<file path="config.mk">
export PLATFORM = ihp-sg13g2
export DESIGN_NAME = sync_fifo_param
export DESIGN_NICKNAME = d
export VERILOG_FILES = /design/src/rtl/sync_fifo_pkg.sv /design/src/rtl/sync_fifo_ram.sv /design/src/rtl/sync_fifo_param.sv
export SDC_FILE = /design/constraint.sdc
export NUM_CORES = 1
export LEC_CHECK = 0
export BUFFER_PORTS_ARGS = -buffer_cell sg13g2_buf_4
export CORE_MARGIN = 24
export CORE_UTILIZATION = 60
export CTS_CLUSTER_DIAMETER = 40
export DETAILED_ROUTE_END_ITERATION = 16
export PLACE_DENSITY_LB_ADDON = 0.12
export SYNTH_ARGS = -nofsm -noshare
export SYNTH_HDL_FRONTEND = slang
export SYNTH_SLANG_ARGS = --single-unit
</file>
<file path="constraint.sdc">
create_clock -name clk -period 1.56 [get_ports clk]
set_input_delay 0.156 -clock clk [delete_from_list [all_inputs] [get_ports clk]]
set_output_delay 0.156 -clock clk [all_outputs]
set_load 0.05 [all_outputs]
</file>
<file path="src/rtl/sync_fifo_pkg.sv">
// Shared helpers for the parametrised synchronous FIFO.
//   ptr_width : pointer width for a given depth (address bits plus one wrap bit)
//   is_pow2   : depth legality (power of two, at least 2)
//   af_legal  : almost-full threshold within 1..depth
//   ae_legal  : almost-empty threshold within 0..depth-1
package sync_fifo_pkg;

  function automatic int unsigned ptr_width(input int unsigned depth);
    return $clog2(depth) + 1;
  endfunction

  function automatic bit is_pow2(input int unsigned v);
    return (v >= 2) && ((v & (v - 1)) == 0);
  endfunction

  function automatic bit af_legal(input int unsigned af, input int unsigned depth);
    return (af >= 1) && (af <= depth);
  endfunction

  function automatic bit ae_legal(input int unsigned ae, input int unsigned depth);
    return ae <= (depth - 1);
  endfunction

endpackage

</file>
<file path="src/rtl/sync_fifo_ram.sv">
// Storage array for sync_fifo_param: DATA_DEPTH x DATA_WIDTH, one synchronous
// write port and one asynchronous read port. Contents are not reset.
//   clk      in  clock, rising edge
//   wr_en    in  write strobe
//   wr_addr  in  write address
//   wr_data  in  write data
//   rd_addr  in  read address
//   rd_data  out read data (combinational from rd_addr)
module sync_fifo_ram #(
  parameter int unsigned DATA_WIDTH = 8,
  parameter int unsigned DATA_DEPTH = 16,
  parameter int unsigned AW         = $clog2(DATA_DEPTH)
) (
  input  logic                  clk,
  input  logic                  wr_en,
  input  logic [AW-1:0]         wr_addr,
  input  logic [DATA_WIDTH-1:0] wr_data,
  input  logic [AW-1:0]         rd_addr,
  output logic [DATA_WIDTH-1:0] rd_data
);

  logic [DATA_WIDTH-1:0] mem_q [DATA_DEPTH];

  always_ff @(posedge clk) begin
    if (wr_en) begin
      mem_q[wr_addr] <= wr_data;
    end
  end

  assign rd_data = mem_q[rd_addr];

endmodule

</file>
<file path="src/rtl/sync_fifo_param.sv">
// Parametrised single-clock FIFO with fill level, almost-full/almost-empty
// flags, standard or first-word-fall-through read mode, synchronous flush and
// one-cycle overflow/underflow pulses.
//   clk, rst_n     clock (rising edge), asynchronous active-low reset
//   flush          synchronous clear, overrides wr_en/rd_en
//   wr_en/data_in  write request and data
//   rd_en          read request (FWFT: pop of the head word)
//   data_out       read data; rd_valid marks a fresh word (standard) or !empty (FWFT)
//   full/empty/almost_full/almost_empty/count  status from registered pointers
//   overflow/underflow  registered pulses for rejected write/read requests
module sync_fifo_param
  import sync_fifo_pkg::*;
#(
  parameter int unsigned DATA_WIDTH = 8,
  parameter int unsigned DATA_DEPTH = 16,
  parameter int unsigned FWFT       = 0,
  parameter int unsigned AF_THRESH  = 14,
  parameter int unsigned AE_THRESH  = 2
) (
  input  logic                         clk,
  input  logic                         rst_n,
  input  logic                         flush,
  input  logic                         wr_en,
  input  logic [DATA_WIDTH-1:0]        data_in,
  input  logic                         rd_en,
  output logic [DATA_WIDTH-1:0]        data_out,
  output logic                         rd_valid,
  output logic                         full,
  output logic                         empty,
  output logic                         almost_full,
  output logic                         almost_empty,
  output logic [$clog2(DATA_DEPTH):0]  count,
  output logic                         overflow,
  output logic                         underflow
);

  localparam int unsigned PW = ptr_width(DATA_DEPTH);
  localparam int unsigned AW = PW - 1;

  localparam logic [PW-1:0] PTR_ONE = PW'(1);
  localparam logic [PW-1:0] AF_LVL  = PW'(AF_THRESH);
  localparam logic [PW-1:0] AE_LVL  = PW'(AE_THRESH);

  if (!is_pow2(DATA_DEPTH)) begin : g_chk_depth
    $error("sync_fifo_param: DATA_DEPTH must be a power of two >= 2");
  end
  if (!af_legal(AF_THRESH, DATA_DEPTH)) begin : g_chk_af
    $error("sync_fifo_param: AF_THRESH must be in 1..DATA_DEPTH");
  end
  if (!ae_legal(AE_THRESH, DATA_DEPTH)) begin : g_chk_ae
    $error("sync_fifo_param: AE_THRESH must be in 0..DATA_DEPTH-1");
  end

  logic [PW-1:0]         wr_ptr_q, wr_ptr_d;
  logic [PW-1:0]         rd_ptr_q, rd_ptr_d;
  logic                  overflow_q, overflow_d;
  logic                  underflow_q, underflow_d;
  logic                  wr_acc;
  logic                  rd_acc;
  logic [DATA_WIDTH-1:0] ram_rd_data;

  // Status is purely a function of the registered pointers.
  always_comb begin
    empty        = (wr_ptr_q == rd_ptr_q);
    full         = (wr_ptr_q[AW] != rd_ptr_q[AW]) &&
                   (wr_ptr_q[AW-1:0] == rd_ptr_q[AW-1:0]);
    count        = wr_ptr_q - rd_ptr_q;
    almost_full  = (count >= AF_LVL);
    almost_empty = (count <= AE_LVL);
  end

  // Full blocks only the write and empty blocks only the read, so a
  // simultaneous request on a full/empty FIFO still moves the other pointer.
  always_comb begin
    wr_acc      = wr_en & ~full & ~flush;
    rd_acc      = rd_en & ~empty & ~flush;
    overflow_d  = wr_en & full & ~flush;
    underflow_d = rd_en & empty & ~flush;
    wr_ptr_d    = wr_ptr_q;
    rd_ptr_d    = rd_ptr_q;
    if (flush) begin
      wr_ptr_d = '0;
      rd_ptr_d = '0;
    end else begin
      if (wr_acc) wr_ptr_d = wr_ptr_q + PTR_ONE;
      if (rd_acc) rd_ptr_d = rd_ptr_q + PTR_ONE;
    end
  end

  always_ff @(posedge clk or negedge rst_n) begin
    if (!rst_n) begin
      wr_ptr_q    <= '0;
      rd_ptr_q    <= '0;
      overflow_q  <= 1'b0;
      underflow_q <= 1'b0;
    end else begin
      wr_ptr_q    <= wr_ptr_d;
      rd_ptr_q    <= rd_ptr_d;
      overflow_q  <= overflow_d;
      underflow_q <= underflow_d;
    end
  end

  assign overflow  = overflow_q;
  assign underflow = underflow_q;

  sync_fifo_ram #(
    .DATA_WIDTH (DATA_WIDTH),
    .DATA_DEPTH (DATA_DEPTH),
    .AW         (AW)
  ) u_ram (
    .clk     (clk),
    .wr_en   (wr_acc),
    .wr_addr (wr_ptr_q[AW-1:0]),
    .wr_data (data_in),
    .rd_addr (rd_ptr_q[AW-1:0]),
    .rd_data (ram_rd_data)
  );

  if (FWFT != 0) begin : g_fwft
    // Head word shown directly; forced to zero while empty so the output is
    // defined after reset even though the array is not.
    always_comb begin
      data_out = empty ? '0 : ram_rd_data;
      rd_valid = ~empty;
    end
  end else begin : g_std
    logic [DATA_WIDTH-1:0] dout_q, dout_d;
    logic                  rd_valid_q, rd_valid_d;

    always_comb begin
      dout_d     = rd_acc ? ram_rd_data : dout_q;
      rd_valid_d = rd_acc;
    end

    always_ff @(posedge clk or negedge rst_n) begin
      if (!rst_n) begin
        dout_q     <= '0;
        rd_valid_q <= 1'b0;
      end else begin
        dout_q     <= dout_d;
        rd_valid_q <= rd_valid_d;
      end
    end

    assign data_out = dout_q;
    assign rd_valid = rd_valid_q;
  end

endmodule
</file>
==> results.md <==
* Status: complete, but fails checks
* Failing checks: fanout limit, setup timing
* IO Pins at 33
* Final Wtd Congestion at 0.498
* Avg Vias per Cell at between 6 and 7
* Cell Rows at 38
* Xor-xnor portion of the synthesized cell area at under 10%
* Fin. max-slew vios at 0
* H-tree depth at 5
* CTS tree: done
* Core footprint at 21300 um^2
* DR WL/cell at 30.9 um
* DRC violation count after routing at 0
* Startpoint Class: register
* Synth Instances at approximately 560
* PwrDens at between 700 and 800 nW/um^2
* Largest net degree at the start of global routing at 17
* Yosys Warn Count at 1
* 1st-pass router iterations at 4
* IO buf count at 32
* CP Max Fanout at 3
* Critical Path End: almost_full
* Syn avg cell area at 23.4 um^2
* Compound-Gate Fraction of Synth Area at between 3 and 4%
* Clk Latency, worst-skew pair at around 0.37 ns
* Cell Area, Synth at about 13000 um^2
* Slew HR at 85.4%
* Fill cell count at 747
* Max Buffers Root-to-Sink at 3
* Maximum vdd drop at 7.66 mV
* Max-fanout violation count at 1
* RSZ-0062 raised after global routing: yes
* Layout Cells excl Fill at between 800 and 900
* Final setup vio count at 10
* Number of global-route vias before repair at 5350
* CTS Buf Count at approximately 50
* P&R area growth vs syn at 29.0%
* WL final at around 26000 um
* Hold Crit Class: in2reg
* Post-route worst setup slack at -0.102 ns
* Primary FF master, synth: dfrbpq_1
* Starting DRT DRC Count at between 300 and 400
* Cell count after placement at about 750
* Antenna cell count at 0
* Reg-to-reg setup timing slack at -0.01 ns
* Routed vias at approximately 5100
* First-pass GRT wire length at about 39000 um
* Largest family of logic cells by synthesized area: multiplexers
* Achievable clock frequency at roughly 600 MHz
* Initial Util at just over 60%
* LEAKAGE at 0.414 uW
* FF-to-FF End: u_ram.mem_q[15][4]
* Setup TNS at -0.329 ns
* Hold Vio Cnt, Final at 0
* Sequential element share of the synthesized area at a little under three fifths
* Critical path class: reg2out
* Period utilisation layout at 107%
* Nets@finish at roughly 850
* Crit. End Element: output pin
* Fin crit period at 1.66 ns
* Clock root buffer: buf_8
* Mux share of post-synthesis cell area at between 20% and 30%
* Clk sinks at around 150
* Slew at the pin with the worst max-slew slack at about 0.37 ns
* Grt ovf at 0
* Worst path required time at roughly 1.4 ns
* Flops & latches, synth at roughly 150
* Netlist cell types at 31
* Worst reg2reg path depth at 8
* ANT nets after route at 0
* Die ar. at between 30000 and 40000 um^2
* Taps Inserted at 0
* Max-cap violation count at 0
* Die H at between 150 and 200 um
* Initial antenna violation count at 0
* Clock Skew at about 0.0067 ns
* Crit path launch: wr_ptr_q[0]
* Clk slew on worst S/H paths at about 0.030 ns
* Width of the die at 196 um
* Ratio of cells with drive above 1 in the final layout at 17.6%
* Reg-to-Reg Start: rd_ptr_q[1]
* Simple logic cell fraction of the synthesized area at ~7.4%
* Post-DP HPWL at 17600 um
* All-layer global routing usage at 8.91%
* WP data arrival at about 1.5 ns
[sequential cells by signal, indices dropped and copies added (netlist names)]
register / cells
underflow: 1
overflow: 1
data_out: 8
wr_ptr_q: 5
rd_ptr_q: 5
u_ram.mem_q: 128
rd_valid: 1
[final cells by class]
type                    instances  area [um^2]  area share, %
multi-input cells             348         5430           31.8
clock buffers                  49         1500           8.82
flip-flops and latches        149         7310           42.8
tie cells                     128          929           5.45
repair buffers                148         1780           10.4
inverters                       8         47.2          0.277
clock inverters                11         59.9          0.351
[timing repair]
action	in CTS	in global routing
endpoints found under the setup margin	16	64
setup buffers	11	15
resized for setup	36	30
pin swaps	14	17
hold buffers	9	0
endpoints found under the hold margin	22	0
[per-stage QoR]
step | hold slack, ns | cell area (um^2) | util (%) | setup WS [ns] | power [uW]
final | 0.0309 | 17100 | 80.1 | -0.102 | 12100
after global routing | 0.0122 | 17100 | 80.1 | -0.209 | 12500
after CTS | 0.00841 | 16700 | 78.5 | -0.101 | 12000
after detailed placement | 0.309 | 14700 | 69.2 | -0.0169 | 7510
after global placement | 0.306 | 14700 | 69.2 | 0.00144 | 7490
after floorplan | 0.253 | 14200 | - | 0.0770 | 6990
[worst min path at each step]
stage,to,cells after the start,start,slack [ns]
after floorplan,data_out[0],0,rst_n,0.25
after global placement,u_ram.mem_q[7][1],1,u_ram.mem_q[7][1],0.31
after detailed placement,u_ram.mem_q[8][3],1,u_ram.mem_q[8][3],0.31
after CTS,overflow,3,flush,0.008
after global routing,overflow,3,flush,0.01
final,overflow,3,flush,0.03
[cell families after synthesis]
group                     count (synthesis)
muxes                                   172
DFF                                     149
and+or+nand+nor                         111
buffers and inverters                    66
AOI/OAI and AO/OA                        51
xor gates and xnor gates                 14
other                                     1
[critical path, stage by stage (launching register included)]
cell and delay [ns]:
dfrbpq_2 0.19, buf_8 0.08, buf_16 0.07, nand2b_2 0.11
a221oi_1 0.16, a22oi_1 0.12, and3_2 0.14, or3_1 0.15
buf_8 0.10
[power by group]
| group | internal, uW | switching [uW] | total, uW |
|---|---|---|---|
| logic | 952 | 929 | 1880 |
| clock network | 3060 | 1340 | 4400 |
| registers | 5680 | 145 | 5830 |
[synth_stat cells, drive strengths merged (3+ instances only)]
library cell    n  area, um^2
xnor2          12         174
a22oi          12         130
nand2          21         152
nand4           8        87.1
dfrbpq        149        7300
buf            58         513
a21oi          19         172
nand3          10        90.7
nor2           26         192
mux4           27        1030
nor2b          10        90.7
a21o            3        38.1
mux2          145        2630
o21ai          13         118
a221oi          4        58.1
nor3           10         105
nand2b         17         154
inv             8        43.5
[layer usage]
layer / up-vias / part of all wire [%] / global-route usage, % / routed length (um)
Metal1: 2600 / - / - / -
Metal2: 2347 / 53 / 22.9 / 13900
Metal3: 182 / 41 / 13.4 / 10800
Metal4: 3 / 5.1 / 0.410 / 1340
Metal5: - / 0.15 / 0 / 39
[cell usage in the layout (no fill, tap or decap), drive strengths merged, types with 12 or more instances in the layout]
cell type    n
mux2       145
a21oi       19
nor2        26
dfrbpq     149
o21ai       13
mux4        27
xnor2       12
a22oi       12
tiehi      128
nand2       21
buf        188
nand2b      17
inv         19
Power figures use the tool's default switching activity.
